File: src/rtl/uart_tx_arbiter.sv
// Round-robin arbiter sharing one UART transmit serializer among NUM_REQ byte streams,
// with message locking (req_last low keeps the grant) and an idle-lock timeout.
// Latency: acceptance in cycle T drives tx_valid from T+1; each byte costs SEND + 1 GAP + 1 IDLE cycle.
// Backpressure: req_ready is only offered in IDLE; tx_valid is held until the serializer raises tx_ready.
//
// Ports:
//   clk, rst         clock, asynchronous active-high reset
//   req_data/valid/last, req_ready   per-requester byte streams (valid/ready)
//   tx_data/valid, tx_ready          serializer hold-until-ready handshake
//   grant_id, lock_active, busy, lock_timeout   status

module uart_tx_arbiter #(
    parameter int NUM_REQ      = 4,
    parameter int DATA_BITS    = 8,
    parameter int LOCK_TIMEOUT = 1000000,
    localparam int IDW         = (NUM_REQ > 1) ? $clog2(NUM_REQ) : 1
) (
    input  logic                           clk,
    input  logic                           rst,
    input  logic [NUM_REQ*DATA_BITS-1:0]   req_data,
    input  logic [NUM_REQ-1:0]             req_valid,
    input  logic [NUM_REQ-1:0]             req_last,
    output logic [NUM_REQ-1:0]             req_ready,
    output logic [DATA_BITS-1:0]           tx_data,
    output logic                           tx_valid,
    input  logic                           tx_ready,
    output logic [IDW-1:0]                 grant_id,
    output logic                           lock_active,
    output logic                           busy,
    output logic                           lock_timeout
);

    // A zero timeout disables the feature; keep the counter at least one bit wide.
    localparam int             CW      = (LOCK_TIMEOUT > 0) ? $clog2(LOCK_TIMEOUT + 1) : 1;
    localparam logic [CW-1:0]  TO_LAST = (LOCK_TIMEOUT > 0) ? CW'(LOCK_TIMEOUT - 1) : '0;

    typedef enum logic [1:0] {
        IDLE = 2'd0,
        SEND = 2'd1,
        GAP  = 2'd2
    } state_t;

    state_t          state;
    logic [IDW-1:0]  rr_ptr;
    logic [CW-1:0]   to_cnt;
    logic            win_found;
    logic [IDW-1:0]  win_id;

    function automatic logic [IDW-1:0] next_id(input logic [IDW-1:0] id);
        if (id == IDW'(NUM_REQ - 1)) return '0;
        return id + IDW'(1);
    endfunction

    // Winner selection. While locked only the owner (grant_id) is eligible.
    // Otherwise scan from rr_ptr upward; iterating from the far end down lets the
    // nearest eligible index overwrite the others.
    always_comb begin
        int             idx;
        logic [IDW-1:0] idx_v;
        win_found = 1'b0;
        win_id    = '0;
        idx       = 0;
        idx_v     = '0;
        if (lock_active) begin
            win_found = req_valid[grant_id];
            win_id    = grant_id;
        end else begin
            for (int k = NUM_REQ - 1; k >= 0; k--) begin
                idx = int'(rr_ptr) + k;
                if (idx >= NUM_REQ) idx = idx - NUM_REQ;
                idx_v = IDW'(idx);
                if (req_valid[idx_v]) begin
                    win_found = 1'b1;
                    win_id    = idx_v;
                end
            end
        end
    end

    // Gated by rst so no transfer is signalled while the block is held in reset.
    always_comb begin
        req_ready = '0;
        if (state == IDLE && win_found && !rst) req_ready[win_id] = 1'b1;
    end

    always_ff @(posedge clk or posedge rst) begin
        if (rst) begin
            state        <= IDLE;
            tx_data      <= '0;
            tx_valid     <= 1'b0;
            grant_id     <= '0;
            lock_active  <= 1'b0;
            busy         <= 1'b0;
            lock_timeout <= 1'b0;
            rr_ptr       <= '0;
            to_cnt       <= '0;
        end else begin
            lock_timeout <= 1'b0;
            case (state)
                IDLE: begin
                    if (win_found) begin
                        tx_data  <= req_data[win_id*DATA_BITS +: DATA_BITS];
                        grant_id <= win_id;
                        tx_valid <= 1'b1;
                        busy     <= 1'b1;
                        state    <= SEND;
                        to_cnt   <= '0;
                        if (req_last[win_id]) begin
                            lock_active <= 1'b0;
                            rr_ptr      <= next_id(win_id);
                        end else begin
                            lock_active <= 1'b1;
                        end
                    end else if (lock_active) begin
                        // Owner idle while holding the lock: count toward release.
                        if (LOCK_TIMEOUT != 0 && to_cnt == TO_LAST) begin
                            lock_active  <= 1'b0;
                            rr_ptr       <= next_id(grant_id);
                            lock_timeout <= 1'b1;
                            to_cnt       <= '0;
                        end else begin
                            to_cnt <= to_cnt + CW'(1);
                        end
                    end else begin
                        to_cnt <= '0;
                    end
                end
                SEND: begin
                    if (tx_ready) begin
                        tx_valid <= 1'b0;
                        state    <= GAP;
                    end
                end
                GAP: begin
                    // One cycle of tx_valid low lets the serializer re-arm.
                    busy  <= 1'b0;
                    state <= IDLE;
                end
                default: begin
                    tx_valid <= 1'b0;
                    busy     <= 1'b0;
                    state    <= IDLE;
                end
            endcase
        end
    end

endmodule

File: config.mk
export PLATFORM = ihp-sg13g2
export DESIGN_NAME = uart_tx_arbiter
export DESIGN_NICKNAME = d
export VERILOG_FILES = /design/src/rtl/uart_tx_arbiter.sv
export SDC_FILE = /design/constraint.sdc
export NUM_CORES = 1
export LEC_CHECK = 0
export BUFFER_PORTS_ARGS = -buffer_cell sg13g2_buf_4
export CORE_MARGIN = 22
export CORE_UTILIZATION = 54
export CTS_CLUSTER_DIAMETER = 30
export DETAILED_ROUTE_END_ITERATION = 8
export PLACE_DENSITY_LB_ADDON = 0.08
export SKIP_CTS_REPAIR_TIMING = 1
export SLEW_MARGIN = 20
export SYNTH_ARGS = -nofsm -noshare
export SYNTH_HDL_FRONTEND = slang
export SYNTH_SLANG_ARGS = --single-unit
File: constraint.sdc
create_clock -name clk -period 1.5 [get_ports clk]
set_input_delay 0.3 -clock clk [delete_from_list [all_inputs] [get_ports clk]]
set_output_delay 0.3 -clock clk [all_outputs]
set_load 0.005 [all_outputs]
==> key figures, run 1 <==
Layout
  • Area delta synth->final: 32.4%
  • Post-Layout Cell Count: 319
  • ANT cells: 0
  • Final Util: 74.3%
  • Fillers: 304
  • Most frequent cells in the layout: buf_4 (71), dfrbpq_1 (34), buf_1 (28)
  • Commonest non-fill, non-tap cell in the layout: buf_4
  • Final net count: 362
  • Share of post-route cells with drive strength above 1: 34.5%

Routing
  • Detailed-route via count: 1875
  • Final ANT Viol Nets: 0
  • Starting DRT DRC Count: 69
  • Detailed Routing Iterations Pass 1: 4
  • WL/cell: 25.1 um
  • Vias/cell: 5.88
  • Drt drc: 0
  • Routed WL: 8.02 mm

Placed design
  • Final HPWL DP: 6.41 mm
  • Routability Congestion: 0.584
  • PortBufs: 60
  • Placed cells: 301

Critical path
  • WP depth: 8
  • Cell Chain, Critical Path: inv_1, nor3_2, nor4_2, a221oi_1, buf_4, buf_8, and3_1, buf_4
  • Critical path peak fanout: 7
  • Crit path from: rr_ptr[1]
  • Highest-delay cell along the critical path: dfrbpq_2
  • Critical Path End Type: output pin
  • Critical path arrival: 1.27 ns
  • Worst r2r path cells: 9
  • Most Frequent Cell on Critical Path: buf_4
  • Cell family with most CP delay: buffers and inverters
  • Slowest Stage Delay on Critical Path: 0.23 ns
  • Worst r2r src: rr_ptr[1]
  • Crit Path Class: reg2out
  • CP required: 1.20 ns
  • Buf/Inv on CP: 4
  • CP startpoint kind: flip-flop

Yosys
  • Post-synthesis cell count: 220
  • Synth unique cells: 34
  • Share of the synthesized area in the top cell type: 46.7%
  • #FFs+latches synth: 38
  • Yosys warning count: 1
  • Top post-synthesis cells by area: dfrbpq_1 (47%), mux4_1 (9.6%), o21ai_1 (5.0%)
  • Sequential area share after synthesis: 46.7%
  • Synth Flop Type: dfrbpq_1
  • Avg Inst Size Synth: 18.1 um2
  • Area leader, netlist: dfrbpq_1
  • Synth Cell Area: 3990 um2
  • Synthesized net count: 263

Pwr
  • Pwr dens: 805 nW/um2
  • Internal: 3.12 mW
  • Share of power burned in registers: 44.2%
  • Net Sw Power: 1.13 mW
  • Clk pwr share: 10.5%
  • Combinational group share of total power: 45.3%
  • Sw Ratio: 26.5%
  • Static Leakage: 155 nW
  • VDD IR-drop max: 6.66 mV

Outcome
  • Status: finished with violations
  • Failing checks: setup timing

Clock tree
  • Clock tree sinks: 38
  • CTS Root Cell: buf_4
  • CTS H-tree lvls: 3
  • Worst skew pair latency: 0.23 ns
  • Inserted Clock Buffers: 9
  • CTS tree: built
  • CTS Buffer Depth: 2
  • Clock transition at path regs: 0.04 ns

STA
  • Fin crit share: 105%
  • Hold Vio Cnt, Final: 0
  • Max-fanout violation count: 0
  • Peak Freq: 638 MHz
  • Worst-margin pin slew: 0.230 ns
  • Sum of negative setup slack: -0.233 ns
  • Slew headroom: 90.8%
  • Final worst setup slack: -0.0678 ns
  • Final min period: 1.57 ns
  • Final setup violation count: 4
  • Final slew viol count: 0
  • RSZ-0062 raised after global routing: yes
  • Clock Skew: 0.00442 ns

Floorplanning
  • Die X: 130 um
  • CORE AREA: 7110 um2
  • Die Area: 16900 um2
  • Die Span Y: 130 um
  • # Taps: 0
  • IO Count: 61
  • Num rows: 22
  • Initial core utilization: 56.1%

Global routing
  • Vias in the first global route: 1996
  • Initial antenna violation count: 0
  • GRT overflow: 0
  • First-pass GRT wire length: 12.8 mm
  • Global-route usage over all layers: 6.75%
  • Largest net degree at the start of global routing: 9

Hold path
  • HP Start: tx_ready
  • Worst Hold Class: in2reg
  • Hold Path Stages: 3

Job
  • Max cap viols: 0
## sequential cells by signal, summed over array words and instances (netlist names)
signal,count
lock_active,1
lock_timeout,1
state,2
busy,1
rr_ptr,2
grant_id,2
to_cnt,20
tx_data,8
tx_valid,1
## metal layers
metal | vias up | global-route usage [%] | wire [um]
Metal2 | 827 | 17.3 | 4210
Metal4 | 0 | 0 | 148
Metal3 | 33 | 10.6 | 3660
Metal1 | 1015 | - | -
Metal5 | - | 0 | 0
## worst min-delay path: stages
cell,delay [ns]
buf_4,0.06
inv_1,0.06
nor3_1,0.04
## final cells by class
cell class              count  area, um2  area share, %
flip-flops and latches     38       1870           35.4
clock inverters             2       10.9          0.206
inverters                  16        105           1.99
repair buffers             97       1200           22.6
clock buffers               9        131           2.47
multi-input cells         157       1970           37.3
## power groups by stage
stage | clock [mW] | sequential, mW | combinational, mW
global placement | 0 | 1.88 | 1.81
global route | 0.505 | 1.90 | 2.09
CTS | 0.457 | 1.87 | 1.84
floorplan | 0 | 1.84 | 1.27
finish | 0.447 | 1.88 | 1.93
detailed placement | 0 | 1.88 | 1.84
## cells in the mapped netlist, types with 2 or more instances
master	number
and4_1	2
nor4_1	6
o21ai_1	22
nand4_1	5
xor2_1	9
nor2_1	20
nor3_1	7
a21oi_1	12
nand3b_1	2
mux4_1	10
buf_1	3
xnor2_1	4
nor2_2	2
nand2_1	19
dfrbpq_1	38
a221oi_1	2
nand2b_1	3
inv_1	14
mux2_1	2
buf_8	2
nand3_1	6
buf_4	2
and2_1	4
or2_1	3
and3_1	3
mux2_2	9
buf_2	2
## final timing paths
kind                            slack [ns]           end
worst min-delay path                  0.27      state[1]
worst max-delay path                 -0.07  req_ready[2]
min in group asynchronous             0.41   lock_active
worst min register to register        0.31    to_cnt[16]
worst max register to register        0.05     rr_ptr[0]
max in group asynchronous             0.75    tx_data[2]
## kinds of logic (layout without fill, tap and decap cells)
| logic type | count (synthesis) | after routing | share of synthesized area, % |
|---|---|---|---|
| AOI/OAI and AO/OA | 38 | 38 | 9.10 |
| xor gates and xnor gates | 13 | 13 | 4.73 |
| buffers and inverters | 25 | 124 | 5.46 |
| DFF | 38 | 38 | 46.7 |
| muxes | 21 | 21 | 15.0 |
| and+or+nand+nor | 85 | 85 | 19.1 |
## metrics by stage
step | worst slack [ns] | area [um2] | hold WS [ns] | total power, mW
after floorplan | 0.101 | 3990 | 0.270 | 3.12
after global routing | -0.180 | 5280 | 0.262 | 4.50
after global placement | 0.00695 | 5010 | 0.281 | 3.69
after detailed placement | -0.0327 | 5010 | 0.302 | 3.72
after CTS | -0.167 | 5150 | 0.259 | 4.17
final | -0.0678 | 5280 | 0.271 | 4.25
No activity file was read; power rests on OpenSTA's default activity.
==> run 2: changes to the inputs <==
- GPL_TIMING_DRIVEN: default -> 0
==> run 2 against run 1 <==
Compared with the run above:
- the run still ends with setup timing unresolved
- worst hold slack got worse by 0.023 ns
- clock skew about the same
- critical path depth increased by 1
- first-iteration DRC count increased by 45%
- sequential share of layout area decreased by 0.33 points
- critical endpoint unchanged
==> key figures, run 2 (same netlist as run 1, synthesis figures left out) <==
Global routing
  • First-pass GRT wire length: 12.6 mm (-1.9%)
  • Most used routing layer: Metal2
  • GRT overflow: 0 (unchanged)
  • Global-route usage over all layers: 6.65% (-0.094 points)
  • Initial antenna violation count: 0 (unchanged)
  • Metal3 Use GR: 10.7% (+0.12 points)
  • Vias in the first global route: 1953 (-2.2%)
  • Metal2 usage: 16.6% (-0.65 points)
  • Largest net degree at the start of global routing: 9 (unchanged)
  • GR Layer Usage Metal4: 0.0544% (+0.054 points)

STA
  • Max-fanout violation count: 0 (unchanged)
  • RSZ-0062 raised after global routing: yes
  • Fin crit share: 114% (+9.5 points)
  • Final worst setup slack: -0.210 ns (-0.142 ns)
  • Peak Freq: 585 MHz (-8.3%)
  • Slew headroom: 91.0% (+0.14 points)
  • Worst-margin pin slew: 0.227 ns (-0.00342 ns)
  • Clock Skew: 0.00492 ns (+0.000497 ns)
  • Hold Vio Cnt, Final: 0 (unchanged)
  • Final setup violation count: 6 (+2)
  • Final slew viol count: 0 (unchanged)
  • Final min period: 1.71 ns (+0.142 ns)

Pwr
  • VDD IR-drop max: 7.01 mV (+5.2%)
  • Static Leakage: 154 nW (-0.65%)
  • Power, Total: 4.39 mW (+3.2%)
  • Pwr dens: 824 nW/um2 (+2.4%)

Routing
  • Final ANT Viol Nets: 0 (unchanged)
  • Vias/cell: 6.04 (+2.8%)
  • Drt drc: 0 (unchanged)
  • Detailed Routing Iterations Pass 1: 4 (unchanged)
  • Routed WL: 8.24 mm (+2.7%)
  • WL/cell: 26.0 um (+3.4%)
  • Detailed-route via count: 1916 (+2.2%)
  • Starting DRT DRC Count: 100 (+45%)

Layout
  • Commonest non-fill, non-tap cell in the layout: buf_4
  • Share of post-route cells with drive strength above 1: 33.1% (-1.4 points)
  • Post-Layout Cell Count: 317 (-0.63%)
  • Final net count: 360 (-0.55%)
  • Largest registers: to_cnt: 20 flops, tx_data: 8 flops
  • Area delta synth->final: 33.4%
  • ANT cells: 0 (unchanged)
  • Fillers: 303 (-0.33%)
  • Most frequent cells in the layout: buf_4 (72), dfrbpq_1 (36), buf_1 (23)
  • Max reg flops: 20 (unchanged)
  • Top reg by flops: to_cnt
  • Design Area, Final: 5320 um2 (+0.76%)

Floorplanning
  • Die X: 130 um (unchanged)
  • Die Span Y: 130 um (unchanged)
  • # Taps: 0 (unchanged)
  • CORE AREA: 7110 um2 (unchanged)
  • Initial core utilization: 56.1% (unchanged)
  • Num rows: 22 (unchanged)
  • Die Area: 16900 um2 (unchanged)
  • IO Count: 61 (unchanged)

Clock tree
  • CTS Root Cell: buf_4
  • CTS Buffer Depth: 2 (unchanged)
  • Clock transition at path regs: 0.04 ns (about the same)
  • CTS H-tree lvls: 3 (unchanged)
  • Worst skew pair latency: 0.23 ns (about the same)
  • Inserted Clock Buffers: 9 (unchanged)
  • CTS tree: built
  • Clock tree sinks: 38 (unchanged)

Outcome
  • Failing checks: setup timing
  • Status: finished with violations

Critical path
  • CP required: 1.20 ns (about the same)
  • Critical path peak fanout: 6 (-1)
  • CP startpoint kind: flip-flop
  • Crit Path Class: reg2out
  • Critical Path End Type: output pin
  • Critical path arrival: 1.41 ns (+0.14 ns)

Placed design
  • Placed cell areas: 4950 um2 (-1.2%)
  • PortBufs: 60 (unchanged)
  • Final HPWL DP: 6.40 mm (-0.22%)
  • Routability Congestion: 0.583 (-0.15%)
  • Placed cells: 292 (-3.0%)

Job
  • Max cap viols: 0 (unchanged)

Hold path
  • Worst Hold Class: in2reg
-- run 2: final cells by class --
cell class / count / area, um2 / share of cell area (%)
multi-input combinational: 157 / 1960 / 36.8
timing repair buffer: 86 / 1140 / 21.3
sequential: 38 / 1870 / 35.0
clock buffer: 9 / 131 / 2.45
buffer: 9 / 122 / 2.28
inverter: 16 / 102 / 1.91
clock inverter: 2 / 10.9 / 0.205
-- run 2: path summary, 6_finish.rpt --
| path | slack [ns] | end | cells after the start | startpoint |
|---|---|---|---|---|
| worst max-delay path | -0.21 | req_ready[2] | 9 | grant_id[0] |
| worst min-delay path | 0.25 | state[1] | 3 | tx_ready |
| worst max register to register | -0.05 | rr_ptr[0] | 9 | rr_ptr[1] |
| worst min register to register | 0.30 | to_cnt[19] | 2 | to_cnt[19] |
| max in group asynchronous | 0.56 | to_cnt[9] | 4 | rst |
| min in group asynchronous | 0.38 | to_cnt[14] | 2 | rst |
-- run 2: critical path: stages, from the launching register on --
cell and delay (ns):
dfrbpq_2 0.21, mux4_1 0.20, nand2b_2 0.09, o21ai_1 0.09
or2_1 0.15, buf_8 0.08, buf_16 0.08, nor2_2 0.06
and3_1 0.15, buf_8 0.08
-- run 2: metrics by stage --
step	setup slack, ns	setup TNS (ns)	hold WS [ns]	util, %
floorplan	0.101	0	0.270	-
global placement	-0.231	-1.59	0.286	68.4
detailed placement	-0.564	-7.00	0.290	69.6
CTS	-0.696	-7.63	0.243	71.6
global route	-0.301	-1.55	0.235	74.9
finish	-0.210	-0.858	0.248	74.9
-- run 2: per-layer routing --
layer	routed length, um	up-vias	part of all wire [%]
Metal1	-	1013	-
Metal2	4290	865	52
Metal3	3780	38	46
Metal4	173	0	2.1
Metal5	0	-	0
-- run 2: power by group --
part	total [mW]	internal, mW	switching (mW)
Sequential	1.86	1.73	0.139
Combinational	2.07	1.27	0.799
Clock	0.449	0.223	0.225
Total	4.39	3.22	1.16
==> run 3: changes to the inputs <==
- CELL_PAD_IN_SITES_DETAIL_PLACEMENT: default -> 0
- CELL_PAD_IN_SITES_GLOBAL_PLACEMENT: default -> 1
- CORE_UTILIZATION: 54 -> 43
==> run 3 against run 2 <==
Compared with the run above:
- the flow still finishes with violations (setup timing)
- clock power increased by 2%
- clock skew about the same
- maximum frequency grew 1.6%
- final area up 1.3%
- final cell count is 1.9% higher
- sequential power barely moved
- combinational power rose by 5%
- worst setup slack improved by 0.027 ns
- sequential cell count unchanged
- register-to-register slack got worse by 0.09 ns
- largest power group unchanged
- highest routed layer unchanged
==> key figures, run 3 (same netlist as run 1, synthesis figures left out) <==
Global routing
  • Largest net degree at the start of global routing: 9 (unchanged)
  • Initial antenna violation count: 0 (unchanged)
  • Vias in the first global route: 1951 (-0.10%)
  • GRT overflow: 0 (unchanged)
  • First-pass GRT wire length: 12.8 mm (+1.5%)
  • Global-route usage over all layers: 5.91% (-0.75 points)

Clock tree
  • CTS Root Cell: buf_4
  • CTS Buffer Depth: 2 (unchanged)
  • CTS tree: built
  • CTS H-tree lvls: 3 (unchanged)
  • Clock transition at path regs: 0.04 ns (about the same)
  • Worst skew pair latency: 0.23 ns (about the same)
  • Inserted Clock Buffers: 9 (unchanged)
  • Clock tree sinks: 38 (unchanged)

STA
  • Slew headroom: 90.7% (-0.26 points)
  • Hold Vio Cnt, Final: 0 (unchanged)
  • WHS: 0.251 ns (+0.00305 ns)
  • Max-fanout violation count: 0 (unchanged)
  • Final worst setup slack: -0.183 ns (+0.0274 ns)
  • Clock Skew: 0.00455 ns (-0.000365 ns)
  • Final slew viol count: 0 (unchanged)
  • Fin crit share: 112% (-1.8 points)
  • Final min period: 1.68 ns (-0.0274 ns)
  • RSZ-0062 raised after global routing: yes
  • Worst-margin pin slew: 0.233 ns (+0.00649 ns)
  • Final setup violation count: 13 (+7)
  • Peak Freq: 594 MHz (+1.6%)

Placed design
  • Setup WS pre-CTS: -0.538 ns (+0.0261 ns)
  • Final HPWL DP: 6.45 mm (+0.73%)
  • Routability Congestion: 0.597 (+2.5%)
  • PortBufs: 60 (unchanged)

Pwr
  • Sw Ratio: 26.5% (about the same)
  • Static Leakage: 269 nW (+74%)
  • VDD IR-drop max: 11.3 mV (+61%)
  • Clk pwr share: 10.2% (about the same)
  • Internal: 3.32 mW (+2.9%)
  • Pwr dens: 837 nW/um2 (+1.6%)
  • Combinational group share of total power: 48.4% (+1.1 points)
  • Net Sw Power: 1.20 mW (+2.8%)
  • Share of power burned in registers: 41.4% (-1.1 points)

Layout
  • Final net count: 366 (+1.7%)
  • Top reg by flops: to_cnt
  • Largest registers: to_cnt: 20 flops, tx_data: 8 flops
  • Max reg flops: 20 (unchanged)
  • Area delta synth->final: 35.2%
  • Share of post-route cells with drive strength above 1: 33.1% (about the same)
  • Commonest non-fill, non-tap cell in the layout: buf_4
  • ANT cells: 0 (unchanged)
  • Final Util: 59.4% (-15 points)
  • Most frequent cells in the layout: buf_4 (72), dfrbpq_1 (35), buf_1 (28)

Critical path
  • Critical Path End Type: output pin
  • Slowest Stage Delay on Critical Path: 0.22 ns (about the same)
  • CP startpoint kind: flip-flop
  • Critical path arrival: 1.38 ns (-0.03 ns)
  • R2R Setup Slk: -0.14 ns (-0.09 ns)
  • CP required: 1.20 ns (about the same)
  • Reg-to-Reg End: rr_ptr[0]
  • Cell family with most CP delay: simple AND/OR/NAND/NOR gates
  • Crit Path Class: reg2out
  • Critical path peak fanout: 7 (+1)
  • Worst r2r path cells: 11 (+2)
  • Worst r2r src: lock_active
  • Highest-delay cell along the critical path: dfrbpq_2
  • Buf/Inv on CP: 2 (-1)
  • Cell Chain, Critical Path: mux4_1, nand2b_2, o21ai_1, or2_2, buf_16, nor2_2, and3_1, buf_4

Hold path
  • Hold Path Stages: 3 (unchanged)
  • Worst Hold Endpoint: state[1]
  • Worst Hold Class: in2reg
  • HP Start: tx_ready

Floorplanning
  • # Taps: 0 (unchanged)
  • CORE AREA: 9070 um2 (+28%)
  • Die Area: 19700 um2 (+17%)
  • Num rows: 25 (+14%)
  • Initial core utilization: 44.0% (-12 points)
  • Die Span Y: 140 um (+8.0%)
  • Die X: 140 um (+8.0%)
  • IO Count: 61 (unchanged)

Routing
  • Vias/cell: 5.77 (-4.6%)
  • Detailed Routing Iterations Pass 1: 4 (unchanged)
  • Starting DRT DRC Count: 93 (-7.0%)
  • WL/cell: 25.7 um (-0.90%)
  • Routed WL: 8.32 mm (+0.97%)
  • Drt drc: 0 (unchanged)
  • Detailed-route via count: 1863 (-2.8%)
  • Final ANT Viol Nets: 0 (unchanged)

Job
  • Max cap viols: 0 (unchanged)

Outcome
  • Status: finished with violations
  • Failing checks: setup timing
## run 3: cell type report
class	count	area, um2
Inverter	16	114
Buffer	8	107
Fill cell	482	3680
Clock inverter	2	10.9
Timing Repair Buffer	93	1220
Clock buffer	9	131
Multi-Input combinational cell	157	1940
Sequential cell	38	1870
## run 3: worst max-delay path by stage
stage	start	end	slack (ns)	cells after the start
6_report	grant_id[0]	req_ready[3]	-0.18	8
5_1_grt	grant_id[0]	req_ready[2]	-0.27	8
4_1_cts	grant_id[0]	req_ready[3]	-0.69	9
3_5_place_dp	req_valid[2]	rr_ptr[0]	-0.54	11
3_3_place_gp	req_valid[2]	req_ready[2]	-0.24	9
2_1_floorplan	req_valid[2]	req_ready[2]	0.10	7
## run 3: metrics by stage
stage	cells	setup TNS, ns	total power [mW]	area (um2)
after floorplan	220	0	3.12	3990
after global placement	280	-2.89	3.66	4860
after detailed placement	293	-6.57	3.72	4950
after CTS	304	-7.36	4.18	5090
after global routing	323	-2.63	4.76	5390
final	323	-1.14	4.51	5390
## run 3: power by group through the flow
stage	combinational (mW)	sequential [mW]	clock, mW
after floorplan	1.27	1.84	0
after global placement	1.78	1.88	0
after detailed placement	1.84	1.88	0
after CTS	1.84	1.87	0.475
after global routing	2.36	1.89	0.512
final	2.18	1.87	0.458
## run 3: routing by layer
layer | vias to the layer above | wire length, um | part of all wire [%] | global-route usage (%)
Metal3 | 23 | 3950 | 48 | 9.94
Metal1 | 1021 | - | - | -
Metal5 | - | 0 | 0 | 0
Metal4 | 0 | 93 | 1.1 | 0.0954
Metal2 | 819 | 4270 | 51 | 14.1
## run 3: tightest hold or removal path, delay by kind of cell
kind                   cells  cell delay (ns)
buffers and inverters      2             0.11
and+or+nand+nor            1             0.04
